File: config.mk
export PLATFORM = asap7
export DESIGN_NAME = lif_array_core_flat
export DESIGN_NICKNAME = d
export VERILOG_FILES = /design/src/rtl/lif_array_core_if.sv /design/src/rtl/lif_array_core.sv /design/src/flat_wrapper.sv
export SDC_FILE = /design/constraint.sdc
export NUM_CORES = 1
export LEC_CHECK = 0
export ABC_AREA = 1
export BUFFER_PORTS_ARGS = -buffer_cell BUFx2_ASAP7_75t_R
export CORE_ASPECT_RATIO = 1.5
export CORE_MARGIN = 1.2
export CORE_UTILIZATION = 55
export CORNER = TC
export CTS_CLUSTER_DIAMETER = 25
export DETAILED_ROUTE_END_ITERATION = 10
export PLACE_DENSITY = 0.8
export SETUP_SLACK_MARGIN = 30.0
export SLEW_MARGIN = 20
export SYNTH_ARGS = -nofsm -noshare
export SYNTH_HDL_FRONTEND = slang
export SYNTH_SLANG_ARGS = --single-unit
File: constraint.sdc
# times in ps, capacitances in fF
create_clock -name clk -period 589 [get_ports clk]
set_input_delay 29.45 -clock clk [delete_from_list [all_inputs] [get_ports clk]]
set_output_delay 29.45 -clock clk [all_outputs]
set_load 0.5 [all_outputs]
File: src/rtl/lif_array_core_if.sv
// Bus bundle for lif_array_core: current-write port, step handshake,
// spike event stream and the combinational monitor read.
// master = the driving side (fabric / wrapper), slave = the core.
interface lif_array_core_if #(
    parameter int N_NEURONS = 4,
    parameter int V_WIDTH   = 8
);
    localparam int NW = $clog2(N_NEURONS);

    logic               cur_we;
    logic [NW-1:0]      cur_addr;
    logic [V_WIDTH-1:0] cur_data;

    logic               step_valid;
    logic               step_ready;
    logic               busy;
    logic               sweep_done;

    logic               spike_valid;
    logic               spike_ready;
    logic [NW-1:0]      spike_idx;
    logic               overflow;

    logic [NW-1:0]      mon_idx;
    logic [V_WIDTH-1:0] mon_membrane;
    logic [V_WIDTH-1:0] mon_threshold;

    modport master (
        output cur_we, cur_addr, cur_data, step_valid, spike_ready, mon_idx,
        input  step_ready, busy, sweep_done, spike_valid, spike_idx, overflow,
               mon_membrane, mon_threshold
    );

    modport slave (
        input  cur_we, cur_addr, cur_data, step_valid, spike_ready, mon_idx,
        output step_ready, busy, sweep_done, spike_valid, spike_idx, overflow,
               mon_membrane, mon_threshold
    );
endinterface

File: src/rtl/lif_array_core.sv
// Time-multiplexed leaky integrate-and-fire neuron array with one shared
// update datapath, refractory counters and a FWFT spike event FIFO.
// Optional macro THETA_ADAPT_EN: when defined, each neuron carries an
// adaptive threshold; otherwise the threshold is the constant THETA_BASE.
//
// state    | meaning
// ---------+-----------------------------------------------------------
// ST_IDLE  | waiting for step_valid; step_ready high
// ST_SWEEP | updating neuron idx_q this cycle, one neuron per clock
module lif_array_core #(
    parameter int N_NEURONS     = 4,
    parameter int V_WIDTH       = 8,
    parameter int TAU_SHIFT     = 3,
    parameter int THETA_BASE    = 50,
    parameter int ADAPT_JUMP    = 30,
    parameter int REFRACT_STEPS = 3,
    parameter int FIFO_DEPTH    = 4
) (
    input  logic              clk,
    input  logic              rst_n,
    lif_array_core_if.slave   bus
);
    localparam int NW = $clog2(N_NEURONS);
    localparam int RW = (REFRACT_STEPS > 0) ? $clog2(REFRACT_STEPS + 1) : 1;
    localparam int PW = $clog2(FIFO_DEPTH);
    localparam logic [V_WIDTH-1:0] V_MAX        = '1;
    localparam logic [V_WIDTH-1:0] THETA_BASE_V = V_WIDTH'(THETA_BASE);
    localparam logic [RW-1:0]      REFRACT_V    = RW'(REFRACT_STEPS);
    localparam logic [NW:0]        N_V          = (NW+1)'(N_NEURONS);
    localparam logic [NW-1:0]      LAST_IDX     = NW'(N_NEURONS - 1);

    typedef enum logic {ST_IDLE, ST_SWEEP} state_t;

    state_t             state_q, state_d;
    logic [NW-1:0]      idx_q, idx_d;
    logic               sweep_done_q, sweep_done_d;
    logic               upd_en;

    logic [V_WIDTH-1:0] mem_q [N_NEURONS];
    logic [V_WIDTH-1:0] cur_q [N_NEURONS];
    logic [RW-1:0]      ref_q [N_NEURONS];

    logic [V_WIDTH-1:0] v_cur, i_cur, th_cur, mem_d;
    logic [RW-1:0]      r_cur, ref_d;
    logic               fire;
    logic signed [V_WIDTH:0]   diff, dlt;
    logic signed [V_WIDTH+1:0] sum;

    logic [NW-1:0]      fifo_q [FIFO_DEPTH];
    logic [PW-1:0]      wr_ptr_q, rd_ptr_q;
    logic [PW:0]        cnt_q;
    logic               overflow_q;
    logic               push, pop, full, accept;

`ifdef THETA_ADAPT_EN
    logic [V_WIDTH-1:0] thr_q [N_NEURONS];
    logic [V_WIDTH-1:0] thr_d;
    logic [V_WIDTH:0]   th_sum;
`else
    // keeps ADAPT_JUMP referenced when adaptation is compiled out
    logic unused_adapt_jump;
    assign unused_adapt_jump = ^ADAPT_JUMP;
`endif

    // FSM state register and sweep index
    always_ff @(posedge clk or negedge rst_n) begin
        if (!rst_n) begin
            state_q      <= ST_IDLE;
            idx_q        <= '0;
            sweep_done_q <= 1'b0;
        end else begin
            state_q      <= state_d;
            idx_q        <= idx_d;
            sweep_done_q <= sweep_done_d;
        end
    end

    // FSM next state: accept a step in IDLE, walk every neuron in SWEEP
    always_comb begin
        state_d      = state_q;
        idx_d        = idx_q;
        sweep_done_d = 1'b0;
        unique case (state_q)
            ST_IDLE: begin
                if (bus.step_valid) begin
                    state_d = ST_SWEEP;
                    idx_d   = '0;
                end
            end
            ST_SWEEP: begin
                if (idx_q == LAST_IDX) begin
                    state_d      = ST_IDLE;
                    sweep_done_d = 1'b1;
                end else begin
                    idx_d = idx_q + 1'b1;
                end
            end
            default: state_d = ST_IDLE;
        endcase
    end

    // FSM outputs
    always_comb begin
        bus.step_ready = (state_q == ST_IDLE);
        bus.busy       = (state_q == ST_SWEEP);
        upd_en         = (state_q == ST_SWEEP);
    end

    assign bus.sweep_done = sweep_done_q;

    // shared neuron update for neuron idx_q (reads old current on a write collision)
    always_comb begin
        v_cur = mem_q[idx_q];
        i_cur = cur_q[idx_q];
        r_cur = ref_q[idx_q];
`ifdef THETA_ADAPT_EN
        th_cur = thr_q[idx_q];
`else
        th_cur = THETA_BASE_V;
`endif
        fire = (r_cur == '0) && (v_cur >= th_cur);
        diff = $signed({1'b0, i_cur}) - $signed({1'b0, v_cur});
        dlt  = diff >>> TAU_SHIFT;
        sum  = $signed({2'b00, v_cur}) + $signed({dlt[V_WIDTH], dlt});
        if (fire) begin
            mem_d = '0;
            ref_d = REFRACT_V;
        end else if (r_cur != '0) begin
            mem_d = '0;
            ref_d = r_cur - 1'b1;
        end else begin
            ref_d = r_cur;
            if (sum[V_WIDTH+1])
                mem_d = '0;
            else if (sum[V_WIDTH])
                mem_d = V_MAX;
            else
                mem_d = sum[V_WIDTH-1:0];
        end
`ifdef THETA_ADAPT_EN
        th_sum = {1'b0, th_cur} + (V_WIDTH+1)'(ADAPT_JUMP);
        if (fire)
            thr_d = th_sum[V_WIDTH] ? V_MAX : th_sum[V_WIDTH-1:0];
        else if (th_cur > THETA_BASE_V)
            thr_d = th_cur - 1'b1;
        else
            thr_d = th_cur;
`endif
    end

    // membrane, refractory and current storage
    always_ff @(posedge clk or negedge rst_n) begin
        if (!rst_n) begin
            for (int n = 0; n < N_NEURONS; n++) begin
                mem_q[n] <= '0;
                ref_q[n] <= '0;
                cur_q[n] <= '0;
            end
        end else begin
            if (upd_en) begin
                mem_q[idx_q] <= mem_d;
                ref_q[idx_q] <= ref_d;
            end
            if (bus.cur_we && ({1'b0, bus.cur_addr} < N_V))
                cur_q[bus.cur_addr] <= bus.cur_data;
        end
    end

`ifdef THETA_ADAPT_EN
    // per-neuron adaptive thresholds
    always_ff @(posedge clk or negedge rst_n) begin
        if (!rst_n) begin
            for (int n = 0; n < N_NEURONS; n++)
                thr_q[n] <= THETA_BASE_V;
        end else if (upd_en) begin
            thr_q[idx_q] <= thr_d;
        end
    end
`endif

    // a push into a full FIFO still lands when the head leaves the same cycle
    always_comb begin
        full   = (cnt_q == (PW+1)'(FIFO_DEPTH));
        pop    = (cnt_q != '0) && bus.spike_ready;
        push   = upd_en && fire;
        accept = push && (!full || pop);
    end

    // spike FIFO payload, no reset needed since reads are qualified by count
    always_ff @(posedge clk) begin
        if (accept)
            fifo_q[wr_ptr_q] <= idx_q;
    end

    // spike FIFO pointers, occupancy and sticky drop flag
    always_ff @(posedge clk or negedge rst_n) begin
        if (!rst_n) begin
            wr_ptr_q   <= '0;
            rd_ptr_q   <= '0;
            cnt_q      <= '0;
            overflow_q <= 1'b0;
        end else begin
            if (accept)
                wr_ptr_q <= wr_ptr_q + 1'b1;
            if (pop)
                rd_ptr_q <= rd_ptr_q + 1'b1;
            if (accept && !pop)
                cnt_q <= cnt_q + 1'b1;
            else if (!accept && pop)
                cnt_q <= cnt_q - 1'b1;
            if (push && !accept)
                overflow_q <= 1'b1;
        end
    end

    assign bus.spike_valid = (cnt_q != '0);
    assign bus.spike_idx   = fifo_q[rd_ptr_q];
    assign bus.overflow    = overflow_q;

    // monitor read port; out-of-range index reads as zero
    always_comb begin
        bus.mon_membrane = '0;
`ifdef THETA_ADAPT_EN
        bus.mon_threshold = '0;
        if ({1'b0, bus.mon_idx} < N_V) begin
            bus.mon_membrane  = mem_q[bus.mon_idx];
            bus.mon_threshold = thr_q[bus.mon_idx];
        end
`else
        bus.mon_threshold = THETA_BASE_V;
        if ({1'b0, bus.mon_idx} < N_V)
            bus.mon_membrane = mem_q[bus.mon_idx];
`endif
    end
endmodule

File: src/flat_wrapper.sv
// flat-port wrapper written by rule: the top's interface ports become plain ports
module lif_array_core_flat 
#(
    parameter int N_NEURONS     = 4,
    parameter int V_WIDTH       = 8,
    parameter int TAU_SHIFT     = 3,
    parameter int THETA_BASE    = 50,
    parameter int ADAPT_JUMP    = 30,
    parameter int REFRACT_STEPS = 3,
    parameter int FIFO_DEPTH    = 4
)
  (clk, rst_n, bus_cur_we, bus_cur_addr, bus_cur_data, bus_step_valid, bus_spike_ready, bus_mon_idx, bus_step_ready, bus_busy, bus_sweep_done, bus_spike_valid, bus_spike_idx, bus_overflow, bus_mon_membrane, bus_mon_threshold);
  lif_array_core_if #(.N_NEURONS(N_NEURONS), .V_WIDTH(V_WIDTH)) bus_i ();
  input  logic clk;
  input  logic rst_n;
  input wire logic [$bits(bus_i.cur_we)-1:0] bus_cur_we;
  input wire logic [$bits(bus_i.cur_addr)-1:0] bus_cur_addr;
  input wire logic [$bits(bus_i.cur_data)-1:0] bus_cur_data;
  input wire logic [$bits(bus_i.step_valid)-1:0] bus_step_valid;
  input wire logic [$bits(bus_i.spike_ready)-1:0] bus_spike_ready;
  input wire logic [$bits(bus_i.mon_idx)-1:0] bus_mon_idx;
  output wire logic [$bits(bus_i.step_ready)-1:0] bus_step_ready;
  output wire logic [$bits(bus_i.busy)-1:0] bus_busy;
  output wire logic [$bits(bus_i.sweep_done)-1:0] bus_sweep_done;
  output wire logic [$bits(bus_i.spike_valid)-1:0] bus_spike_valid;
  output wire logic [$bits(bus_i.spike_idx)-1:0] bus_spike_idx;
  output wire logic [$bits(bus_i.overflow)-1:0] bus_overflow;
  output wire logic [$bits(bus_i.mon_membrane)-1:0] bus_mon_membrane;
  output wire logic [$bits(bus_i.mon_threshold)-1:0] bus_mon_threshold;
  assign bus_i.cur_we = bus_cur_we;
  assign bus_i.cur_addr = bus_cur_addr;
  assign bus_i.cur_data = bus_cur_data;
  assign bus_i.step_valid = bus_step_valid;
  assign bus_i.spike_ready = bus_spike_ready;
  assign bus_i.mon_idx = bus_mon_idx;
  assign bus_step_ready = bus_i.step_ready;
  assign bus_busy = bus_i.busy;
  assign bus_sweep_done = bus_i.sweep_done;
  assign bus_spike_valid = bus_i.spike_valid;
  assign bus_spike_idx = bus_i.spike_idx;
  assign bus_overflow = bus_i.overflow;
  assign bus_mon_membrane = bus_i.mon_membrane;
  assign bus_mon_threshold = bus_i.mon_threshold;
  lif_array_core #(.N_NEURONS(N_NEURONS), .V_WIDTH(V_WIDTH), .TAU_SHIFT(TAU_SHIFT), .THETA_BASE(THETA_BASE), .ADAPT_JUMP(ADAPT_JUMP), .REFRACT_STEPS(REFRACT_STEPS), .FIFO_DEPTH(FIFO_DEPTH)) u_core (.clk(clk), .rst_n(rst_n), .bus(bus_i));
endmodule
==> Yosys cells after proc, flatten, opt, wreduce, memory -nomap -nowiden <==
Memory sizes are Yosys's and may differ from the RTL's.
Cells that the tools add are included.
{ "word_totals": {"regBits": 84, "ram_bits": 8, "input_bits": 17, "out_inout_bits": 23, "word_cells": 99, "mem_count": 1} }
{ "op_classes": {"addsub": 8, "n_lt_le_gt_ge": 6, "n_eq_ne": 4, "n_mux": 39, "bitwise": 4, "reduce_logical": 18} }
{ "mem_list": {"columns": ["name", "depth", "width", "read_ports", "rd_clocked_by_memory_dff", "wr", "line", "source"], "rows": [
  ["u_core.fifo_q", 4, 2, 1, 0, 1, "lif_array_core.sv:49", "logic [NW-1:0] fifo_q [FIFO_DEPTH];"]
]} }
{ "ops": {"columns": ["operator", "count"], "rows": [
  ["$mux 8", 12],
  ["$bwmux 32", 2],
  ["$bmux 8 s2", 3],
  ["$demux 8 s2", 2],
  ["$mux 2", 7],
  ["$add 9x6->10", 1],
  ["$ge 3x3->1 const B", 3],
  ["$logic_and 1x1->1", 9],
  ["$not 2->3", 3],
  ["$sub 8x8->9", 1],
  ["$bwmux 8", 1],
  ["$ge 8x6->1 const B", 1],
  ["$add 2x1->2 const B", 3],
  ["$lt 3x1->1 const B", 2],
  ["$mux 1", 6],
  ["$mux 3", 2],
  ["$bmux 2 s2", 1],
  ["$demux 2 s2", 1],
  ["$ne 2x2->1 const B", 2],
  ["$pmux 2 s2", 1],
  ["$reduce_bool 2->1", 2],
  ["$add 3x1->3 const B", 1],
  ["$eq 3x3->1 const B", 1],
  ["$logic_not 1->1", 3],
  ["other kinds (9)", 9]
]} }

==> Logic depth before layout (Yosys ltp) <==
Gate-level depths: netlist of the first run.
{ "logic_depth": {"word_depth": 12, "depth_mapped": 20, "ltp_nobuf": 18} }

==> Worst setup path after synthesis of the first run <==
No wires, ideal clock.
{ "synth_path": {"path_kind": "register -> register", "start": "reg u_core.idx_q[1]", "end": "reg u_core.mem_q[14] in the netlist's numbering", "setup_time_ps": 25.6, "t_arrival_ps": 458.4, "t_required_ps": 563.4, "path_slack_ps": 105.1, "path_stages_with_launch": 20, "path_buffers": 2, "period_less_slack_ps": 483.9, "path_cell_list": "DFFASRHQNx1 INVx3 BUFx6f BUFx3 OAI21x1 OAI22x1 NAND2x1 NAND2x1 AOI21x1 XOR2x2 NOR2x1 INVx2 FAx1 INVx1 AOI21x1 NAND2x2 AOI21x1 NOR3x1 OAI21x1 AOI21x1"} }
{ "synth_via": {"elab_chain_len": 11, "word_cells_on_any_way": 26, "classes_between": "add/sub (2); order compare (3); mux (16); bitwise (1); reduce/logical (4)"} }
{ "synth_rtl": {"columns": ["item", "line", "source"], "rows": [
  ["start, declared", "lif_array_core.sv:35", "logic [NW-1:0] idx_q, idx_d;"],
  ["start signal, assigned", "lif_array_core.sv:73", "idx_q <= idx_d;"],
  ["$not 2->3 (not written as such) (*)", null, null],
  ["$bmux 8 s2 (on tied branches)", "lif_array_core.sv:114, lif_array_core.sv:113", null],
  ["$mux 8 (on tied branches) (2 in a row)", "lif_array_core.sv:114, lif_array_core.sv:113", null],
  ["$sub 8x8->9", "lif_array_core.sv:122", "diff = $signed({1'b0, i_cur}) - $signed({1'b0, v_cur});"],
  ["$add 9x6->10", "lif_array_core.sv:124", "sum = $signed({2'b00, v_cur}) + $signed({dlt[V_WIDTH], dlt});"],
  ["$mux 8", "lif_array_core.sv:135", "else if (sum[V_WIDTH])"],
  ["$mux 8", "lif_array_core.sv:133", "if (sum[V_WIDTH+1])"],
  ["$mux 8", "lif_array_core.sv:128", "end else if (r_cur != '0) begin"],
  ["$mux 8", "lif_array_core.sv:125", "if (fire) begin"],
  ["$bwmux 32 (*)", "lif_array_core.sv:161", "mem_q[idx_q] <= mem_d;"],
  ["end signal, assigned by index", "lif_array_core.sv:161", null],
  ["end, declared", "lif_array_core.sv:39", "logic [V_WIDTH-1:0] mem_q [N_NEURONS];"]
]} }
Mark *: on every way between the ends. The rest lies on a longest branch, timed or not. The select of a mux whose other input is x is not followed.
A chain may end at the register's enable or synchronous reset.

==> Worst setup path after layout of the first run <==
{ "layout_path": {"start": "reg u_core.idx_q[0]", "end": "reg u_core.mem_q[22] in the netlist's numbering"} }
Same word-level chain as after synthesis.

==> results of run 1 <==
==> registers in the layout, indices dropped and copies added, names as in the netlist <==
name / cells
u_core.bus.busy: 1
u_core.bus.overflow: 1
u_core.bus.sweep_done: 1
u_core.cnt_q: 3
u_core.cur_q: 32
u_core.fifo_q: 8
u_core.idx_q: 2
u_core.mem_q: 28
u_core.rd_ptr_q: 2
u_core.ref_q: 8
u_core.wr_ptr_q: 2
==> Yosys cell counts, types with 2 or more instances <==
library cell and instances:
AND2x2 9, AND3x1 13, AO21x1 69, AOI21x1 48, BUFx12f 3, BUFx2 29, BUFx3 2, BUFx4f 2
BUFx6f 4, DFFASRHQNx1 80, DFFHQNx1 8, INVx1 68, INVx2 3, INVx3 2, NAND2x1 78, NAND2x2 5
NAND3x1 6, NOR2x1 131, NOR2x2 16, NOR3x1 3, OA21x2 40, OAI21x1 50, OAI22x1 14, OR3x1 9
XNOR2x2 3, XOR2x2 10
==> per-layer routing <==
| metal | routed length, um | share of wire (%) | vias up | track usage, % |
|---|---|---|---|---|
| M7 | 0 | 0 | - | 0 |
| M6 | 0 | 0 | 0 | 0 |
| M5 | 38 | 2.2 | 0 | 2.10 |
| M4 | 127 | 7.4 | 32 | 2.31 |
| M3 | 999 | 58 | 334 | 21.2 |
| M2 | 547 | 32 | 3474 | 17.6 |
| M1 | - | - | 2435 | - |
==> placed cells by master, fill, tap and decap left out, types with 6 or more instances in the layout <==
master	count
AND2x2	9
AND3x1	13
AO21x1	69
AOI21x1	48
BUFx2	49
BUFx4	9
DFFASRHQNx1	80
DFFHQNx1	8
INVx1	68
NAND2x1	78
NAND3x1	6
NOR2x1	131
NOR2x2	16
OA21x2	40
OAI21x1	50
OAI22x1	14
OR3x1	9
TIEHIx1	83
TIELOx1	6
XOR2x2	10
==> kinds of logic after synthesis <==
logic type / after synthesis / share of synthesized area [%]
AND/OR/NAND/NOR: 271 / 27.7
other: 2 / 0.0948
buffers and inverters: 114 / 7.95
AO/OA/AOI/OAI: 225 / 26.1
XOR/XNOR: 14 / 2.45
adder cells (fa/ha/maj): 1 / 0.221
flip-flops: 88 / 35.4
==> worst max path at each step <==
stage,from,end,slack [ps]
finish,u_core.idx_q[0],u_core.mem_q[22],50
global route,u_core.idx_q[0],u_core.mem_q[22],37
CTS,u_core.idx_q[0],u_core.mem_q[10],46
detailed placement,u_core.idx_q[0],u_core.mem_q[6],48
global placement,u_core.idx_q[0],u_core.mem_q[6],61
floorplan,u_core.idx_q[1],u_core.mem_q[14],105
==> per-stage QoR <==
| step | util [%] | std cells | setup slack [ps] | hold slack [ps] |
|---|---|---|---|---|
| 6_report | 61.6 | 947 | 49.5 | 1.69 |
| 5_1_grt | 61.6 | 947 | 36.6 | 0.304 |
| 4_1_cts | 61.3 | 941 | 46.4 | 0.165 |
| 3_5_place_dp | 59.5 | 911 | 48.1 | 58.4 |
| 3_3_place_gp | 59.5 | 911 | 61.2 | 57.5 |
| 2_1_floorplan | - | 802 | 105 | 8.29 |
==> what timing repair did <==
item / 4_1_cts / 5_1_grt
hold endpoints to repair: 67 / 10
setup buffers: 0 / 1
hold buffers: 14 / 5
setup endpoints to repair: 0 / 11
==> worst register-to-register path: stages, from the launching register on <==
cell	delay [ps]
DFFASRHQNx1	60
BUFx3	28
BUFx6f	38
OAI21x1	40
NOR2x1	21
NOR2x2	29
NOR2x1	27
NOR2x1	15
AOI21x1	21
XOR2x2	42
NOR2x1	14
INVx2	16
FAx1	28
INVx1	27
AOI21x1	21
NAND2x2	19
AOI21x1	14
NOR3x1	15
OAI21x1	23
AOI21x1	20
==> cell type report <==
class	count	share of cell area [%]
tie	89	3.83
tap	116	3.33
inverter	74	3.39
sequential	88	32.1
clock inverter	6	1.02
clock buffer	10	1.02
multi-input combinational	511	51.3
timing repair buffer	53	3.92
==> metrics.md, run 1 <==
| Metric | Value |
|---|---|
| Via density | 6.63 |
| Reg2reg end | u_core.mem_q[22] |
| Period Utilization, post-route | 91.6% |
| Initial core utilization | a little under three fifths |
| IO Pins | 40 |
| Post-DP HPWL | 1360 um |
| Largest net degree at the start of global routing | 45 |
| Worst hold start | bus_cur_data[4] |
| Register area | 32.7 um^2 |
| Root Driver | BUFx4 |
| Remaining DRCs | 0 |
| Die width | approximately 13 um |
| TNS Setup | 0 ps |
| Drt total wl | 1710 um |
| Wire per inst | 1.81 um |
| GR Overflow Total | 0 |
| CP delay by family, top | simple AND/OR/NAND/NOR gates |
| Core area | approximately 160 um^2 |
| Nets | ~840 |
| Worst min path class | in -> reg |
| Worst setup EP type | flop |
| Post-synth top area cell | DFFASRHQNx1 |
| Critical path depth in cells | 19 |
| Yosys cell types | 36 |
| Area share of the largest cell type after synthesis | 32.9% |
| R2r startpoint | u_core.idx_q[0] |
| Setup crit start kind | flop |
| CP max-delay cell | DFFASRHQNx1 |
| Required @ worst endpoint | 636 ps |
| Status | completed |
| Fin. Hold Viols | 0 |
| Clock sinks | 88 |
| Hold Path Depth | 3 |
| Share of layout cells above drive strength 1 | 19.4% |
| Buffers on Ports | 30 |
| Fillers | 885 |
| Post-synthesis cell count | just over 700 |
| Crit-path max FO | 36 |
| CP arrival | 586 ps |
| TritonRoute pass-1 iters | 4 |
| CP bufs+invs | 4 |
| CP cell instances | BUFx3, BUFx6f, OAI21x1, NOR2x1, NOR2x2, NOR2x1, NOR2x1, AOI21x1, XOR2x2, NOR2x1, INVx2, FAx1, INVx1, AOI21x1, NAND2x2, AOI21x1, NOR3x1, OAI21x1, AOI21x1 |
| Max_cap viols | 0 |
| Worst R2R Setup Slack | 50 ps |
| # setup viols final | 0 |
| Area occupied by multi-input gates | between 50 and 60 um^2 |
| Worst-Skew Late Latency | 67 ps |
| Critical path class | reg -> reg |
| Critical Path Max Stage Delay | 60 ps |
| Rel. slew slack | 38.6% |
| Die Ht | 18.3 um |
| Worst R2R Path Depth | 19 |
| RSZ-0062 raised after global routing | false |
| Max Fclk | 1850 MHz |
| First DRT Iteration DRCs | 67 |
| Final Skew | between 5 and 6 ps |
| Register area share after synthesis | 35.4% |
| WHS Endpoint | u_core.cur_q[28] |
| Asr flop ratio synth | 90.9% |
| Vias | ~6,300 |
| GPL Wtd Cong | 0.584 |
| Die ar. | 237 um^2 |
| Area growth syn-to-layout | 10.1% |
| Antenna cells | 0 |
| GRT Total Usage | 9.00% |
| Avg Inst Size Synth | between 0.1 and 0.15 um^2 |
| Synth Cell Area | 92.2 um^2 |
| YS warnings | 1 |
| Maximum root-to-sink buffer count | 2 |
| TritonCTS Buffers | 9 |
| Htree depth | 3 |
| Clock transition at the registers of the reported paths | 29 ps |
| Synth area leaders | DFFASRHQNx1, NOR2x1, NAND2x1, AO21x1, OAI21x1 |
| First-pass GRT wire length | 2820 um |
| CTS tree | done |
| Final instance area | roughly 100 um^2 |
| Row Count | 58 |
| Routed Antenna Nets | 0 |
| Dominant synthesized flop cell | DFFASRHQNx1 |
| Resize count post-CTS | 0 |
| Number of global-route vias before repair | 6,033 |
| Worst-margin pin slew | 196 ps |
| Min Tclk post-route | 539 ps |
| Placed Instance Area | 98.1 um^2 |
| Yosys reg bits | 88 |
| Slew Viols, Final | 0 |
Power of run 1 is left out: the tool's default activity adds up to more than one toggle a clock period on the data nets, which glitch-free logic cannot reach.
==> run 2: changes to the inputs <==
--- a/config.mk
+++ b/config.mk
@@ -6,7 +6,7 @@
 export NUM_CORES = 1
 export LEC_CHECK = 0
 export ABC_AREA = 1
-export BUFFER_PORTS_ARGS = -buffer_cell BUFx2_ASAP7_75t_R
+export BUFFER_PORTS_ARGS = -buffer_cell BUFx3_ASAP7_75t_R
 export CORE_ASPECT_RATIO = 1.5
 export CORE_MARGIN = 1.2
 export CORE_UTILIZATION = 55
==> metrics.md, run 2 (synthesized netlist as in run 1, its figures left out) <==
| Metric | Value |
|---|---|
| Maximum root-to-sink buffer count | 2 (unchanged) |
| Drt total wl | 1750 um (was 1710 um) |
| Max reg flops | 32 (unchanged) |
| Remaining DRCs | 0 (unchanged) |
| Antenna cells | 0 (unchanged) |
| Row Count | 58 (unchanged) |
| Commonest non-fill, non-tap cell in the layout | NOR2x1 (unchanged) |
| Number of global-route vias before repair | 6,052 (was 6,033) |
| Largest net degree at the start of global routing | 46 (was 45) |
| Largest Register | u_core.cur_q (unchanged) |
| Worst-Skew Late Latency | 69 ps (was 67 ps) |
| IO Pins | 40 (unchanged) |
| Worst R2R Setup Slack | 52 ps (was 50 ps) |
| Rel. slew slack | 34.0% (was 38.6%) |
| Initial core utilization | 55.9% (unchanged) |
| Critical path class | reg -> reg (unchanged) |
| GRT Total Usage | 9.16% (was 9.00%) |
| Core area | 165 um^2 (unchanged) |
| Setup crit start kind | flop (unchanged) |
| GR Overflow Total | 0 (unchanged) |
| R2r startpoint | u_core.idx_q[0] (unchanged) |
| Resize count post-CTS | 0 (unchanged) |
| Global Route M4 Usage | 1.83% (was 2.31%) |
| TritonRoute pass-1 iters | 4 (unchanged) |
| Wire per inst | 1.84 um (was 1.81 um) |
| Root Driver | BUFx4 (unchanged) |
| Worst setup EP type | flop (unchanged) |
| Clock transition at the registers of the reported paths | 35 ps (was 29 ps) |
| Max Fclk | 1860 MHz (was 1850 MHz) |
| Slew Viols, Final | 0 (unchanged) |
| Fillers | 869 (was 885) |
| Period Utilization, post-route | 91.2% (was 91.6%) |
| Area growth syn-to-layout | 11.1% (was 10.1%) |
| M2 Wirelength | 556 um (was 547 um) |
| Die ar. | 237 um^2 (unchanged) |
| Routed Antenna Nets | 0 (unchanged) |
| Most frequent cells in the layout | NOR2x1, TIEHIx1, DFFASRHQNx1 (unchanged) |
| Share of layout cells above drive strength 1 | 19.6% (was 19.4%) |
| Via density | 6.59 (was 6.63) |
| Worst R2R Path Depth | 19 (unchanged) |
| Max_cap viols | 0 (unchanged) |
| Final Skew | 6.46 ps (was 5.11 ps) |
| # setup viols final | 0 (unchanged) |
| Worst-margin pin slew | 211 ps (was 196 ps) |
| Crit-path max FO | 36 (unchanged) |
| First DRT Iteration DRCs | 135 (was 67) |
| Reg2reg end | u_core.mem_q[14] (was u_core.mem_q[22]) |
| CP arrival | 583 ps (was 586 ps) |
| First-pass GRT wire length | 2890 um (was 2820 um) |
| TritonCTS Buffers | 9 (unchanged) |
| Regs by FF count | u_core.cur_q (32), u_core.mem_q (28) (unchanged) |
| Buffers on Ports | 30 (unchanged) |
| Post-DP HPWL | 1380 um (was 1360 um) |
| TNS Setup | 0 ps (unchanged) |
| Nets | 846 (was 844) |
| Die width | 13.0 um (unchanged) |
| Min Tclk post-route | 537 ps (was 539 ps) |
| Die Ht | 18.3 um (unchanged) |
| Clock sinks | 88 (unchanged) |
| GR peak layer | M3 (unchanged) |
| Fin. Hold Viols | 0 (unchanged) |
| CTS tree | done (unchanged) |
| Required @ worst endpoint | 635 ps (was 636 ps) |
| RSZ-0062 raised after global routing | false (unchanged) |
| Vias | 6,254 (was 6,275) |
| Htree depth | 3 (unchanged) |
| GPL Wtd Cong | 0.592 (was 0.584) |
| Worst min path class | in -> async (was in -> reg) |
| M3 usage | 21.9% (was 21.2%) |
| Grt M2 use | 18.2% (was 17.6%) |
| DR WL M4 | 116 um (was 127 um) |
| M3 routed WL | 1040 um (was 999 um) |
| Status | completed (unchanged) |
-- run 2: layout make-up --
cell class	count	area [um^2]	area share, %
well taps	116	3.38	3.30
inverters	74	3.44	3.36
multi-input cells	511	52.2	50.9
clock buffers	9	0.919	0.896
clock inverters	7	1.47	1.44
tie cells	89	3.89	3.80
flip-flops and latches	88	32.7	31.9
repair buffers	55	4.56	4.45
-- run 2: metrics by stage --
step           instance area [um^2]  setup slack (ps)  hold WS [ps]  instances  util [%]
2_1_floorplan                  96.1               105          8.29        802         -
3_3_place_gp                   98.5              62.3          46.7        911      59.7
3_5_place_dp                   98.5              48.8          46.9        911      59.7
4_1_cts                         102              45.0          6.66        948      62.1
5_1_grt                         102              32.7          2.50        949      62.2
6_report                        102              51.9         0.809        949      62.2
-- run 2: how the worst max path moves through the flow --
stage                         start                to  slack (ps)  depth (start not counted)
floorplan           u_core.idx_q[1]  u_core.mem_q[14]         105                         19
global placement    u_core.idx_q[0]  u_core.mem_q[18]          62                         16
detailed placement  u_core.idx_q[0]   u_core.mem_q[6]          49                         18
CTS                 u_core.idx_q[0]  u_core.mem_q[14]          45                         18
global route        u_core.idx_q[1]  u_core.mem_q[14]          33                         18
finish              u_core.idx_q[0]  u_core.mem_q[14]          52                         19
-- run 2: repair_timing --
action	4_1_cts	5_1_grt
setup buffers	0	1
hold buffers	21	0
setup endpoints to repair	0	11
endpoints found under the hold margin	69	0
-- run 2: layer usage --
layer  vias up  share of wire [%]
M1        2439                  -
M7           -                  0
M6           0                  0
M2        3480                 32
M4          30                6.6
M3         305                 59
M5           0                1.9
-- run 2: worst max-delay path, cell delays in order (launching register included) --
cell and delay (ps):
DFFASRHQNx1 60, BUFx3 28, BUFx6f 37, OAI21x1 30, NOR2x1 21, NOR2x2 29, NOR2x1 26, NOR2x1 17
AOI21x1 21, XOR2x2 41, NOR2x1 14, INVx2 16, FAx1 28, INVx1 25, AOI21x1 20, NAND2x2 18
AOI21x1 14, NOR3x1 15, OAI21x1 24, AOI21x1 19
Power of run 2 is left out for the same reason.
==> run 3: changes to the inputs <==
--- a/config.mk
+++ b/config.mk
@@ -6,14 +6,14 @@
 export NUM_CORES = 1
 export LEC_CHECK = 0
 export ABC_AREA = 1
-export BUFFER_PORTS_ARGS = -buffer_cell BUFx3_ASAP7_75t_R
 export CORE_ASPECT_RATIO = 1.5
 export CORE_MARGIN = 1.2
 export CORE_UTILIZATION = 55
 export CORNER = TC
 export CTS_CLUSTER_DIAMETER = 25
 export DETAILED_ROUTE_END_ITERATION = 10
-export PLACE_DENSITY = 0.8
+export DONT_BUFFER_PORTS = 1
+export PLACE_DENSITY = 0.78
 export SETUP_SLACK_MARGIN = 30.0
 export SLEW_MARGIN = 20
 export SYNTH_ARGS = -nofsm -noshare
==> metrics.md, run 3 (synthesized netlist as in run 1, its figures left out) <==
| Metric | Value |
|---|---|
| Final Skew | 6.73 ps (was 6.46 ps) |
| Slew Viols, Final | 0 (unchanged) |
| Root Driver | BUFx4 (unchanged) |
| Fin. Hold Viols | 0 (unchanged) |
| Die ar. | 237 um^2 (unchanged) |
| Regs by FF count | u_core.cur_q (32), u_core.mem_q (28) (unchanged) |
| Worst min path class | in -> reg (was in -> async) |
| Area growth syn-to-layout | 10.6% (was 11.1%) |
| Initial core utilization | 55.9% (unchanged) |
| Share of layout cells above drive strength 1 | 18.9% (was 19.6%) |
| Number of global-route vias before repair | 5,917 (was 6,052) |
| Final instance area | 102 um^2 (about the same) |
| M2 Wirelength | 553 um (was 556 um) |
| Nets | 838 (was 846) |
| GR Overflow Total | 0 (unchanged) |
| DR WL M4 | 118 um (was 116 um) |
| Max Fclk | 1860 MHz (about the same) |
| Worst-Skew Late Latency | 69 ps (about the same) |
| RSZ-0062 raised after global routing | false (unchanged) |
| Worst-margin pin slew | 208 ps (was 211 ps) |
| Via density | 6.53 (was 6.59) |
| Antenna cells | 0 (unchanged) |
| First-pass GRT wire length | 2830 um (was 2890 um) |
| Worst setup EP type | flop (unchanged) |
| IO Pins | 40 (unchanged) |
| Status | completed (unchanged) |
| Commonest non-fill, non-tap cell in the layout | NOR2x1 (unchanged) |
| Non-Filler Instances | 941 (was 949) |
| Setup crit start kind | flop (unchanged) |
| Remaining DRCs | 0 (unchanged) |
| Row Count | 58 (unchanged) |
| Placed Instance Area | 95.8 um^2 (was 98.5 um^2) |
| Required @ worst endpoint | 648 ps (was 635 ps) |
| Max reg flops | 32 (unchanged) |
| Die Ht | 18.3 um (unchanged) |
| Max_cap viols | 0 (unchanged) |
| GRT Total Usage | 9.08% (was 9.16%) |
| Core area | 165 um^2 (unchanged) |
| Period Utilization, post-route | 91.5% (was 91.2%) |
| First DRT Iteration DRCs | 81 (was 135) |
| TritonCTS Buffers | 9 (unchanged) |
| Buffers on Ports | 0 (was 30) |
| Drt total wl | 1730 um (was 1750 um) |
| Maximum root-to-sink buffer count | 2 (unchanged) |
| Clock transition at the registers of the reported paths | 32 ps (was 35 ps) |
| Wire per inst | 1.83 um (was 1.84 um) |
| TNS Setup | 0 ps (unchanged) |
| CTS tree | done (unchanged) |
| Routed Antenna Nets | 0 (unchanged) |
| Htree depth | 3 (unchanged) |
| Rel. slew slack | 34.9% (was 34.0%) |
| Post-DP HPWL | 1320 um (was 1380 um) |
| M3 routed WL | 1020 um (was 1040 um) |
| Clock sinks | 88 (unchanged) |
| Placed Cells incl. Taps | 880 (was 911) |
| Vias | 6,143 (was 6,254) |
| Most frequent cells in the layout | NOR2x1, TIEHIx1, DFFASRHQNx1 (unchanged) |
| Min Tclk post-route | 539 ps (was 537 ps) |
| Largest net degree at the start of global routing | 81 (was 46) |
| CP arrival | 598 ps (was 583 ps) |
| # setup viols final | 0 (unchanged) |
| Largest Register | u_core.cur_q (unchanged) |
| TritonRoute pass-1 iters | 4 (unchanged) |
| GPL Wtd Cong | 0.589 (was 0.592) |
| Die width | 13.0 um (unchanged) |
| Crit-path max FO | 23 (was 36) |
| Critical path class | reg -> reg (unchanged) |
## run 3: final cells by class
type,instances,area [um^2]
fillers,872,62.9
repair buffers,47,3.81
clock buffers,9,0.919
multi-input cells,511,52.2
tie cells,89,3.89
flip-flops and latches,88,32.7
well taps,116,3.38
inverters,74,3.44
clock inverters,7,1.72
## run 3: worst max-delay path: stages (launching register included)
cell and delay (ps):
DFFASRHQNx1 73, INVx3 49, OAI21x1 32, NOR2x1 23
NOR2x2 27, NOR2x1 24, NOR2x1 17, AOI21x1 28
XOR2x2 35, NOR2x1 15, INVx2 13, FAx1 37
INVx1 24, AOI21x1 26, NAND2x2 16, AOI21x1 18
NOR3x1 15, OAI21x1 29, AOI21x1 15
## run 3: what timing repair did
action / 4_1_cts / 5_1_grt
hold buffers: 41 / 3
setup buffers: 0 / 1
setup endpoints to repair: 0 / 16
endpoints found under the hold margin: 118 / 5
## run 3: metrics by stage
step / hold slack, ps / setup slack, ps / utilization (%)
after detailed placement: 10.6 / 46.0 / 58.1
after floorplan: 8.29 / 105 / -
after global placement: 10.1 / 59.1 / 58.1
after global routing: 7.37 / 31.8 / 61.9
final: 10.5 / 50.1 / 61.9
after CTS: 0.254 / 40.3 / 61.6
## run 3: worst paths after layout
kind | startpoint | to | slack (ps) | cells past startpoint
setup / recovery | u_core.idx_q[1] | u_core.mem_q[14] | 50 | 18
hold / removal | bus_cur_data[0] | u_core.cur_q[8] | 11 | 4
max in group asynchronous | rst_n | u_core.mem_q[26] | 525 | 4
hold reg to reg | u_core.fifo_q[2][1] | u_core.fifo_q[2][1] | 65 | 2
min in group asynchronous | rst_n | u_core.wr_ptr_q[0] | 15 | 4
setup reg to reg | u_core.idx_q[1] | u_core.mem_q[14] | 50 | 18
## run 3: metal layers
layer,up-vias,track usage (%),share of wire (%)
M2,3430,18.0,32
M4,33,1.83,6.8
M3,257,21.7,59
M1,2423,-,-
M6,0,0,0
M5,0,1.83,1.8
M7,-,0,0
Power of run 3 is left out for the same reason.
